--- src/rtl/db_pkg.sv ---
// db_pkg: shared state encoding and default timing limits for the press classifier
package db_pkg;
  typedef enum logic [2:0] {IDLE, PRESSED, LONG_HELD, WAIT_SECOND, SECOND} state_t;
  localparam int LONG_LIMIT_DEF = 8;
  localparam int GAP_LIMIT_DEF = 4;
endpackage

--- src/rtl/db_edge_detect.sv ---
// db_edge_detect: registers the debounced level and flags its rising edge
module db_edge_detect #(
  parameter logic PREV_RST = 1'b1
) (
  input  logic clk,
  input  logic rst,
  input  logic i_level,
  output logic o_level,
  output logic o_rise
);
  logic r_in_ff;
  logic r_in_prev;
  logic r_armed;
  // in_prev keeps its reset value until in_ff has sampled real input once, so a level held through reset is not a rise
  always_ff @(posedge clk) begin
    if (!rst) begin
      r_in_ff   <= 1'b0;
      r_in_prev <= PREV_RST;
      r_armed   <= 1'b0;
    end else begin
      r_in_ff   <= i_level;
      r_in_prev <= r_armed ? r_in_ff : PREV_RST;
      r_armed   <= 1'b1;
    end
  end
  assign o_level = r_in_ff;
  assign o_rise  = r_in_ff & ~r_in_prev;
endmodule

--- src/rtl/db_press_classifier.sv ---
// db_press_classifier: classifies button presses into short, long and double with registered pulse outputs
module db_press_classifier
  import db_pkg::*;
#(
  parameter int LONG_LIMIT = LONG_LIMIT_DEF,
  parameter int GAP_LIMIT  = GAP_LIMIT_DEF
) (
  input  logic clk,
  input  logic rst,
  input  logic signal,
  output logic press_o,
  output logic short_o,
  output logic long_o,
  output logic double_o,
  output logic held_o
);
  localparam int CW = $clog2(LONG_LIMIT > GAP_LIMIT ? LONG_LIMIT : GAP_LIMIT) + 1;
  localparam logic [CW-1:0] LONG_LAST = CW'(LONG_LIMIT - 1);
  localparam logic [CW-1:0] GAP_LAST  = CW'(GAP_LIMIT - 1);
  state_t r_state;
  state_t w_next;
  logic [CW-1:0] r_ctr;
  logic [CW-1:0] w_ctr_next;
  logic w_level, w_rise, w_inc;
  logic w_press, w_short, w_long, w_double;
  db_edge_detect #(.PREV_RST(1'b1)) u_edge (
    .clk     (clk),
    .rst     (rst),
    .i_level (signal),
    .o_level (w_level),
    .o_rise  (w_rise)
  );
  // next-state and event decode; a press in WAIT_SECOND wins over gap expiry
  always_comb begin
    w_next   = r_state;
    w_inc    = 1'b0;
    w_press  = 1'b0;
    w_short  = 1'b0;
    w_long   = 1'b0;
    w_double = 1'b0;
    case (r_state)
      IDLE: begin
        w_next  = w_rise ? PRESSED : IDLE;
        w_press = w_rise;
      end
      PRESSED: begin
        w_next = !w_level ? WAIT_SECOND : (r_ctr == LONG_LAST) ? LONG_HELD : PRESSED;
        w_long = w_level && r_ctr == LONG_LAST;
        w_inc  = w_level && r_ctr != LONG_LAST;
      end
      LONG_HELD: w_next = w_level ? LONG_HELD : IDLE;
      WAIT_SECOND: begin
        w_next   = w_level ? SECOND : (r_ctr == GAP_LAST) ? IDLE : WAIT_SECOND;
        w_double = w_level;
        w_press  = w_level;
        w_short  = !w_level && r_ctr == GAP_LAST;
        w_inc    = !w_level && r_ctr != GAP_LAST;
      end
      SECOND: w_next = w_level ? SECOND : IDLE;
      default: w_next = IDLE;
    endcase
    w_ctr_next = (w_next != r_state) ? '0 : r_ctr + CW'(w_inc);
  end
  // state, counter and registered outputs; reset drops any classification in progress
  always_ff @(posedge clk) begin
    if (!rst) begin
      r_state  <= IDLE;
      r_ctr    <= '0;
      press_o  <= 1'b0;
      short_o  <= 1'b0;
      long_o   <= 1'b0;
      double_o <= 1'b0;
      held_o   <= 1'b0;
    end else begin
      r_state  <= w_next;
      r_ctr    <= w_ctr_next;
      press_o  <= w_press;
      short_o  <= w_short;
      long_o   <= w_long;
      double_o <= w_double;
      held_o   <= w_next inside {PRESSED, LONG_HELD, SECOND};
    end
  end
endmodule

--- config.mk ---
export PLATFORM = asap7
export DESIGN_NAME = db_press_classifier
export DESIGN_NICKNAME = d
export VERILOG_FILES = /design/src/rtl/db_pkg.sv /design/src/rtl/db_edge_detect.sv /design/src/rtl/db_press_classifier.sv
export SDC_FILE = /design/constraint.sdc
export NUM_CORES = 1
export LEC_CHECK = 0
export BUFFER_PORTS_ARGS = -buffer_cell BUFx4_ASAP7_75t_R
export CAP_MARGIN = 20
export CORE_MARGIN = 1.2
export CORE_UTILIZATION = 55
export CORNER = BC
export DETAILED_ROUTE_END_ITERATION = 8
export PLACE_DENSITY = 0.76
export SLEW_MARGIN = 20
export SYNTH_ARGS = -nofsm -noshare
export SYNTH_HDL_FRONTEND = slang
export SYNTH_SLANG_ARGS = --single-unit
--- constraint.sdc ---
# times in ps, capacitances in fF
create_clock -name clk -period 210 [get_ports clk]
set_clock_uncertainty 10 [all_clocks]
set_input_delay 31.5 -clock clk [delete_from_list [all_inputs] [get_ports clk]]
set_output_delay 31.5 -clock clk [all_outputs]
set_load 2 [all_outputs]
# Word-level counts from Yosys, hierarchy flattened
# Index checks and enable logic that the tools add are counted.
# Widths: inputs -> output; s select.
# totals
reg_bits	15
in_bits	3
out_inout_bits	5
# op_classes
addsub	1
n_eq_ne	12
mux	11
n_bitwise	3
reduce_logical	11
# op_table
op	n
$pmux 3 s5	1
$eq 3x2->1 const B	3
$mux 2	4
$eq 3x1->1 const B	2
$eq 3x3->1 const B	2
$mux 3	2
$reduce_and 2->1	3
$add 4x1->4	1
$eq 4x2->1 const B	1
$eq 4x3->1 const B	1
$logic_and 1x1->1	4
$ne 4x2->1 const B	1
$ne 4x3->1 const B	1
$pmux 1 s2	2
$logic_not 3->1	1
$ne 3x3->1	1
$reduce_bool 3->1	1
$mux 1	2
$not 1->1	2
$reduce_or 2->1	1
$and 1x1->1	1
$logic_not 1->1	1

# Longest topological paths before layout
# Gate-level depths: netlist of the first run.
# logic_depth
depth_word	6
ltp_mapped	6
depth_no_buf	5

# By module
# A second synthesis of the first run with hierarchy kept.
# unflattened
hier_cells	95
hier_area_um2	11.693
# modules_own_cells
mod	instances	cells_per_inst	area_per_inst_um2	seq_area_each_um2
db_press_classifier	1	87	10.410	3.499
db_edge_detect	1	8	1.283	0.875

# Worst setup path after synthesis of the first run
# No wires, ideal clock.
# synth_timing
path_type	reg2reg
start	register r_state[1]
end	register r_ctr[2]
setup_ps	15.2
arrival_ps	162.7
t_required_ps	184.8
slack_ps	22.1
path_stages_with_launch	7
synth_period_minus_slack_ps	187.9
path_cell_list	DFFHQNx1 INVx2 AND4x2 AO32x1 BUFx6f AO21x1 AND3x2
# synth_via
elab_chain_len	4
elab_cells_between_ends	10
classes_between	1 x add/sub; 5 x eq/ne; 2 x mux; 2 x reduce/logical
# synth_lines
element	line_no	source
start: declaration	db_press_classifier.sv:20	state_t r_state;
start signal: assignment	db_press_classifier.sv:75	r_state <= w_next;
parallel branches: the longest is 4 deep, another holds $add 4x1->4	-	
end signal: assignment	db_press_classifier.sv:76	r_ctr <= w_ctr_next;
end: declaration	db_press_classifier.sv:22	logic [CW-1:0] r_ctr;
# Parallel ways; which one is timed is not known.
# A chain may end at the register's enable or synchronous reset.

# Worst setup path after layout of the first run
# layout_timing
start	register r_state[1]
end	register r_ctr[1]
# Same word-level chain as after synthesis.

==> qor.csv, run 1 <==
stage,metric,value,unit
run_status,status,"finished, final reports clean",
yosys,"area leader, netlist",DFFHQNx1,
cts,CTS Buf Count,3,
yosys,most common cell in the netlist,DFFHQNx1,
power,P_leak,8.56,nW
placed_design,# port buffers,7,
timing,Fin. Hold Viols,0,
drt,1st-iter DRT viols,48,
placed_design,RD Place Congestion,0.483,
finish,FF/Latch Area,4.37,um^2
yosys,Synth Cell Area,11.1,um^2
drt,drt pass-1 iters,2,
yosys,synth top area cells,"DFFHQNx1 39%, AND2x2 5.5%, AND3x1 5.5%, INVx1 5.1%, AO21x1 3.9%",
timing,final setup vio count,0,
yosys,"Seq/Total Area, Yosys",39.4,%
yosys,Yosys reg bits,15,
yosys,Post-synth ARST share,0,%
drt,DR vias/cell,5.77,
timing,setup TNS,0,ps
drt,# DRC,0,
setup_path,Crit Path Max Fanout,7,
setup_path,"Req. time, crit path",227,ps
finish,share of cells above drive strength 1,37.0,%
cts,clk buf depth,2,
finish,final cell count without fillers,132,
yosys,Post-synth top flop,DFFHQNx1,
global_routing,first-pass GRT wire length,311,um
placed_design,detailed placement HPWL,138,um
cts,clock sink count,15,
cts,clk root buf,BUFx2,
timing,fin. max-slew vios,0,
yosys,synth unique cells,26,
min_path,HP Class,primary input to flop,
finish,synth-to-layout area growth,19.8,%
finish,antenna diode count,0,
setup_path,worst setup path category,flop to flop,
die,I/O Pins,8,
die,die height,6.89,um
cts,htree depth,1,
global_routing,GRT Util Overall,5.02,%
yosys,Syn Area/Cell,0.129,um^2
finish,Final nets,104,
die,Core ar.,19.1,um^2
die,die area,47.5,um^2
cts,TritonCTS clock tree,done,
die,Cell Rows,16,
timing,Max Fclk,5230,MHz
timing,unrepaired setup endpoints after global routing,no,
timing,normalized max-slew margin,84.0,%
drt,routed via count,762,
yosys,Synth Warn #,1,
power,pwr/cell area,16300,mW/mm^2
power,Max VDD drop,4760,uV
timing,Slew @ Worst Pin,51.1,ps
yosys,Yosys top cell area share,39.4,%
die,Starting Density,58.0,%
timing,Tmin final,191,ps
finish,fillers,111,
yosys,most frequent cells after synthesis,"15 x DFFHQNx1, 13 x INVx1, 7 x AND2x2, 7 x AND3x1, 5 x AO21x1",
drt,"wirelength, routed",170,um
placed_design,dpl cells,127,
cts,"Reg clk slew, reported paths",21,ps
setup_path,critical path arrival,209,ps
drt,ANT nets after route,0,
setup_path,Crit. End Element,flop,
run,max cap viols,0,
yosys,Mapped Cells,86,
die,Die X-Extent,6.89,um
setup_path,startpoint class of the critical path,flop,
cts,postcts setup bufs,0,
global_routing,number of global-route vias before repair,725,
finish,Multi-input gate area,5.63,um^2
timing,fin crit share,91.1,%
cts,Clock Latency Late Sink,32,ps
yosys,syn_nets,89,
global_routing,total congestion overflow,0,
global_routing,largest net degree at the start of global routing,10,
setup_path,reg2reg setup slack,19,ps
drt,wire per inst,1.29,um
==> final cells by class <==
class / instances / area share [%]
clock buffer: 4 / 3.40
tap: 32 / 7.02
timing repair buffer: 13 / 9.21
inverter: 15 / 5.15
multi-input combinational: 53 / 42.3
sequential: 15 / 32.9
==> metrics by stage <==
step	power, mW	setup slack, ps	cell area, um^2	hold slack [ps]	utilization, %
6_report	0.216	18.7	13.3	4.24	69.5
2_1_floorplan	0.128	22.1	11.1	12.3	-
3_5_place_dp	0.132	15.1	12.8	31.1	66.8
3_3_place_gp	0.132	16.6	12.8	31.2	66.8
5_1_grt	0.221	14.5	13.3	2.74	69.5
4_1_cts	0.216	19.5	13.3	4.10	69.5
==> layer usage <==
metal	vias up	global-route usage, %	routed length [um]
M2	394	10.8	67
M4	9	2.06	13
M6	0	0	0
M7	-	0	0
M3	41	9.66	83
M1	318	-	-
M5	0	2.02	5
==> flip-flops by register name (all words and copies together), names as in the netlist <==
signal,count
short_o,1
double_o,1
u_edge.o_level,1
u_edge.r_armed,1
held_o,1
r_ctr,4
press_o,1
u_edge.r_in_prev,1
r_state,3
long_o,1
==> cell usage in the layout (no fill, tap or decap), types with 3 or more instances in the layout <==
master / n
BUFx4: 7
NOR2x1: 3
OR2x2: 3
NAND2x1: 3
AND3x1: 7
BUFx3: 5
INVx1: 13
AND3x2: 3
BUFx2: 4
AND2x2: 7
DFFHQNx1: 15
AO21x1: 5
==> worst paths after layout <==
check,from,end,depth (start not counted)
min reg2reg,u_edge.r_armed,u_edge.r_in_prev,1
max reg2reg,r_state[1],r_ctr[1],5
max,r_state[1],r_ctr[1],5
min,signal,u_edge.o_level,2
==> cell families (layout without fill, tap and decap cells) <==
kind of cell | Yosys count | count (layout) | share of synthesized area, %
DFF | 15 | 15 | 39.4
xor gates and xnor gates | 1 | 1 | 1.58
buffers and inverters | 18 | 32 | 9.86
and+or+nand+nor | 35 | 35 | 30.2
AOI/OAI and AO/OA | 17 | 17 | 18.9
==> timing repair <==
item,4_1_cts,5_1_grt
hold buffers,1,0
endpoints found under the hold margin,1,0
gates resized for setup,0,0
==> power by group <==
group / leakage [nW] / total (mW) / switching, mW / internal, mW
Combinational: 5.77 / 0.0175 / 0.00908 / 0.00839
Sequential: 2.42 / 0.110 / 0.00140 / 0.109
Clock: 0.359 / 0.0885 / 0.0371 / 0.0513
Total: 8.56 / 0.216 / 0.0476 / 0.169
==> worst max-delay path, cell delays in order, from the launching register on <==
cell and delay, ps:
DFFHQNx1 54, INVx2 11, AND4x2 29, AO32x1 41, AO21x1 21, AND3x2 21
Note: power is estimated with default switching activity, not from simulation.
==> inputs of run 2 (changes only) <==
--- a/config.mk
+++ b/config.mk
@@ -5,7 +5,7 @@
 export SDC_FILE = /design/constraint.sdc
 export NUM_CORES = 1
 export LEC_CHECK = 0
-export BUFFER_PORTS_ARGS = -buffer_cell BUFx4_ASAP7_75t_R
+export BUFFER_PORTS_ARGS = -buffer_cell BUFx2_ASAP7_75t_R
 export CAP_MARGIN = 20
 export CORE_MARGIN = 1.2
 export CORE_UTILIZATION = 55
==> run 2 against run 1 <==
  * Cell area is 0.33% lower
  * Critical path type unchanged
  * Core utilization is 0.23 points lower
  * Hold slack worse by 0.79 ps
  * First-iteration DRC count is 85% lower
  * Highest routed layer unchanged
==> qor.csv, run 2 (synthesis gave the netlist of run 1 again) <==
stage,metric,value,unit
run_status,status,"finished, final reports clean",
die,Cell Rows,16,
global_routing,GRT Util Overall,4.44,%
power,power share of the sequential group,51.3,%
finish,antenna diode count,0,
setup_path,Critical R2R Launch,r_ctr[3],
finish,most frequent cells in the layout,"15 x DFFHQNx1, 13 x INVx1, 12 x BUFx2",
placed_design,RD Place Congestion,0.476,
die,I/O Pins,8,
drt,1st-iter DRT viols,7,
setup_path,CP Launch Point,r_ctr[3],
finish,synth-to-layout area growth,19.5,%
global_routing,first-pass GRT wire length,282,um
drt,DR vias/cell,5.57,
drt,ANT nets after route,0,
cts,Clock Latency Late Sink,32,ps
drt,"wirelength, routed",160,um
power,total internal power,0.168,mW
die,Core ar.,19.1,um^2
finish,share of cells above drive strength 1,38.2,%
timing,setup TNS,0,ps
setup_path,Crit Path Max Fanout,7,
cts,post-cts sizing count,0,
run,max cap viols,0,
drt,drt pass-1 iters,2,
timing,Fin. Hold Viols,0,
die,die height,6.89,um
timing,WHS,3.45,ps
power,Logic pwr share,8.0,%
power,Psw,0.0466,mW
die,Starting Density,58.0,%
timing,unrepaired setup endpoints after global routing,no,
drt,wire per inst,1.19,um
global_routing,largest net degree at the start of global routing,10,
finish,Largest regs,"r_ctr: 4 flops, r_state: 3 flops",
finish,Final nets,106,
setup_path,"Req. time, crit path",227,ps
cts,clock sink count,15,
die,Die X-Extent,6.89,um
power,Max VDD drop,5700,uV
min_path,HP Class,primary input to flop,
timing,fin. max-slew vios,0,
timing,Slew @ Worst Pin,51.1,ps
die,die area,47.5,um^2
setup_path,Crit. End Element,flop,
timing,final setup vio count,0,
timing,Tmin final,190,ps
global_routing,number of global-route vias before repair,699,
placed_design,# port buffers,7,
cts,postcts setup bufs,0,
timing,Max Fclk,5270,MHz
timing,fin crit share,90.3,%
cts,TritonCTS clock tree,done,
cts,CTS Buf Count,3,
min_path,Hold Path Stages,2,
cts,clk root buf,BUFx2,
placed_design,detailed placement HPWL,132,um
setup_path,Reg2Reg Depth,5,
timing,normalized max-slew margin,84.0,%
drt,# DRC,0,
power,sw frac,21.7,%
cts,htree depth,1,
drt,routed via count,747,
finish,"commonest non-fill, non-tap cell in the layout",DFFHQNx1,
setup_path,critical path arrival,206,ps
power,P_leak,8.50,nW
setup_path,Worst R2R End,r_ctr[3],
cts,clk buf depth,2,
setup_path,startpoint class of the critical path,flop,
power,clock power share,40.7,%
setup_path,worst setup path category,flop to flop,
cts,"Reg clk slew, reported paths",20,ps
finish,max reg flops,4,
min_path,hold endpoint,u_edge.r_armed,
setup_path,reg2reg setup slack,20,ps
global_routing,total congestion overflow,0,
min_path,hold path start,rst,
finish,largest reg by FF count,r_ctr,
power,pwr/cell area,16200,mW/mm^2
## run 2: changes by cell type in the layout (fill, tap and decap cells not counted), sizes merged
cell  delta
BUF      +2
## run 2: cell type report
cell class | count | area [um^2]
clock buffer | 4 | 0.452
tap | 32 | 0.933
sequential | 15 | 4.37
timing repair buffer | 15 | 1.18
inverter | 15 | 0.685
multi-input combinational | 53 | 5.63
fill | 99 | 5.88
## run 2: power by group through the flow
stage | Sequential, mW | Clock [mW] | Combinational (mW)
floorplan | 0.115 | 0 | 0.0132
global placement | 0.115 | 0 | 0.0164
detailed placement | 0.115 | 0 | 0.0164
CTS | 0.110 | 0.0883 | 0.0173
global route | 0.110 | 0.0921 | 0.0181
finish | 0.110 | 0.0875 | 0.0172
## run 2: worst max path at each step
stage	slack [ps]	endpoint
2_1_floorplan	22	r_ctr[2]
3_3_place_gp	19	r_ctr[3]
3_5_place_dp	17	r_ctr[3]
4_1_cts	21	r_ctr[3]
5_1_grt	14	r_ctr[2]
6_report	20	r_ctr[3]
## run 2: per-stage QoR
stage                     total power, mW  util (%)  instances  area, um^2  worst slack, ps
after floorplan                     0.128         -         86        11.1             22.1
after global placement              0.131      66.2        128        12.7             18.6
after detailed placement            0.131      66.2        128        12.7             16.9
after CTS                           0.216      69.3        134        13.3             21.2
after global routing                0.221      69.3        134        13.3             13.9
final                               0.215      69.3        134        13.3             20.3
## run 2: critical path, stage by stage (launching register included)
cell      delay (ps)
DFFHQNx1          50
INVx1             17
OR3x1             26
AO32x1            40
NAND3x1           19
AND3x2            21
## run 2: routing by layer
metal / up-vias / GRT usage (%) / routed length (um)
M1: 321 / - / -
M2: 381 / 9.78 / 66
M3: 37 / 8.61 / 77
M4: 8 / 1.46 / 12
M5: 0 / 1.76 / 3
M6: 0 / 0 / 0
M7: - / 0 / 0
## run 2: what timing repair did
action / in CTS / in global routing
endpoints found under the setup margin: 0 / 0
hold endpoints to repair: 2 / 0
hold buffers: 2 / 0
==> inputs of run 3 (changes only) <==
--- a/config.mk
+++ b/config.mk
@@ -7,11 +7,11 @@
 export LEC_CHECK = 0
 export BUFFER_PORTS_ARGS = -buffer_cell BUFx2_ASAP7_75t_R
 export CAP_MARGIN = 20
+export CORE_ASPECT_RATIO = 1.5
 export CORE_MARGIN = 1.2
-export CORE_UTILIZATION = 55
+export CORE_UTILIZATION = 40
 export CORNER = BC
 export DETAILED_ROUTE_END_ITERATION = 8
-export PLACE_DENSITY = 0.76
 export SLEW_MARGIN = 20
 export SYNTH_ARGS = -nofsm -noshare
 export SYNTH_HDL_FRONTEND = slang
==> run 3 against run 2 <==
  * Non-clock buffer count shrank 1
  * Combinational power about the same
  * Worst setup slack worse by 4.6 ps
  * Die area up 25%
  * Sequential share of layout area down 0.78 points
  * Largest cell class unchanged
  * Clock power hardly changed
  * Largest power group unchanged
  * Critical path depth stayed put
==> qor.csv, run 3 (synthesis gave the netlist of run 1 again) <==
stage,metric,value,unit
drt,DR vias/cell,5.03,
timing,setup TNS,0,ps
drt,# DRC,0,
min_path,hold path start,rst,
drt,routed via count,740,
placed_design,RD Place Congestion,0.453,
setup_path,Crit. End Element,flop,
power,Psw,0.0470,mW
finish,fillers,162,
setup_path,Crit Path Max Fanout,7,
power,clock power share,40.8,%
die,Die X-Extent,6.70,um
run,max cap viols,0,
cts,postcts setup bufs,0,
timing,WHS,3.06,ps
finish,Final nets,105,
global_routing,largest net degree at the start of global routing,10,
timing,Tmin final,194,ps
min_path,hold endpoint,u_edge.r_armed,
drt,1st-iter DRT viols,24,
finish,"commonest non-fill, non-tap cell in the layout",DFFHQNx1,
global_routing,GRT Util Overall,4.06,%
setup_path,Worst R2R End,r_ctr[2],
setup_path,"Req. time, crit path",225,ps
global_routing,total congestion overflow,0,
cts,TritonCTS clock tree,done,
drt,M4 routed WL,6,um
die,I/O Pins,8,
setup_path,Critical R2R Launch,r_state[1],
cts,post-cts sizing count,0,
finish,post-layout instance area,13.6,um^2
global_routing,number of global-route vias before repair,760,
setup_path,worst setup path category,flop to flop,
setup_path,crit path cell chain,INVx2 > AND4x2 > AO32x1 > AO21x1 > AND3x2,
finish,synth-to-layout area growth,22.3,%
power,pwr/cell area,15900,mW/mm^2
drt,wire per inst,1.15,um
timing,final setup vio count,0,
power,Max VDD drop,5890,uV
drt,uppermost layer routed,M5,
cts,clk root buf,BUFx2,
timing,Slew @ Worst Pin,52.3,ps
setup_path,CP max-delay cell,DFFHQNx1,
power,power share of the sequential group,51.4,%
setup_path,reg2reg setup slack,16,ps
drt,WL M2,59,um
cts,hold-fix buffers at CTS,2,
power,P_leak,8.35,nW
timing,fin crit share,92.5,%
timing,normalized max-slew margin,83.7,%
finish,most frequent cells in the layout,"15 x DFFHQNx1, 13 x INVx1, 12 x BUFx2",
timing,Max Fclk,5150,MHz
drt,ANT nets after route,0,
finish,FF/Latch Area,4.37,um^2
drt,WL M3,97,um
timing,fin. max-slew vios,0,
finish,largest reg by FF count,r_ctr,
cts,htree depth,1,
die,die height,8.85,um
cts,"Reg clk slew, reported paths",21,ps
setup_path,"slowest stage delay, CP",54,ps
run_status,status,"finished, final reports clean",
die,Core ar.,26.2,um^2
drt,"wirelength, routed",169,um
timing,Fin. Hold Viols,0,
cts,Clock Latency Late Sink,32,ps
drt,drt pass-1 iters,2,
setup_path,critical path arrival,209,ps
finish,max reg flops,4,
die,die area,59.3,um^2
finish,antenna diode count,0,
timing,worst setup margin,15.7,ps
setup_path,kind of cell adding the most delay to the critical path,compound AO/OA/AOI/OAI gates,
setup_path,CP bufs+invs,1,
die,Starting Density,42.4,%
placed_design,Post-DP Area,13.0,um^2
power,sw frac,21.8,%
cts,clock sink count,15,
finish,share of cells above drive strength 1,37.6,%
cts,CTS Buf Count,3,
die,Cell Rows,23,
power,Logic pwr share,7.9,%
min_path,Hold Path Stages,2,
timing,unrepaired setup endpoints after global routing,no,
finish,Multi-input gate area,5.63,um^2
global_routing,first-pass GRT wire length,305,um
placed_design,dpl ws,14.5,ps
min_path,HP Class,primary input to flop,
power,total internal power,0.168,mW
placed_design,detailed placement HPWL,145,um
finish,Largest regs,"r_ctr: 4 flops, r_state: 3 flops",
placed_design,# port buffers,7,
cts,clk buf depth,2,
setup_path,startpoint class of the critical path,flop,
setup_path,Reg2Reg Depth,5,
## run 3: changes by cell type in the layout (fill, tap and decap cells not counted), sizes merged
cell	delta
BUF	-1
## run 3: metal layers
metal / vias up / GRT usage, %
M7: - / 0
M6: 0 / 0
M5: 0 / 1.57
M4: 10 / 1.47
M3: 14 / 9.64
M2: 397 / 6.73
M1: 319 / -
## run 3: stage by stage
| step | util (%) | cells | power (mW) |
|---|---|---|---|
| after detailed placement | 49.6 | 141 | 0.131 |
| after CTS | 51.9 | 147 | 0.216 |
| after floorplan | - | 86 | 0.128 |
| final | 51.9 | 147 | 0.215 |
| after global placement | 49.6 | 141 | 0.131 |
| after global routing | 51.9 | 147 | 0.221 |
## run 3: how the worst max path moves through the flow
stage                           from        to  cells after the start  slack (ps)
final                     r_state[1]  r_ctr[2]                      5          16
after global routing      r_state[1]  r_ctr[2]                      5          10
after CTS                 r_state[1]  r_ctr[2]                      5          17
after detailed placement  r_state[1]  r_ctr[1]                      5          15
after global placement    r_state[1]  r_ctr[1]                      5          15
after floorplan           r_state[1]  r_ctr[2]                      6          22
## run 3: final cells by class
type | instances | share of cell area (%)
Multi-Input combinational cell | 53 | 41.5
Sequential cell | 15 | 32.2
Tap cell | 46 | 9.88
Timing Repair Buffer | 14 | 8.06
Inverter | 15 | 5.05
Clock buffer | 4 | 3.33
## run 3: power groups by stage
stage | Combinational (mW) | Clock [mW] | Sequential, mW
after global placement | 0.0161 | 0 | 0.115
after CTS | 0.0171 | 0.0881 | 0.111
final | 0.0169 | 0.0877 | 0.111
after floorplan | 0.0132 | 0 | 0.115
after global routing | 0.0178 | 0.0923 | 0.111
after detailed placement | 0.0162 | 0 | 0.115
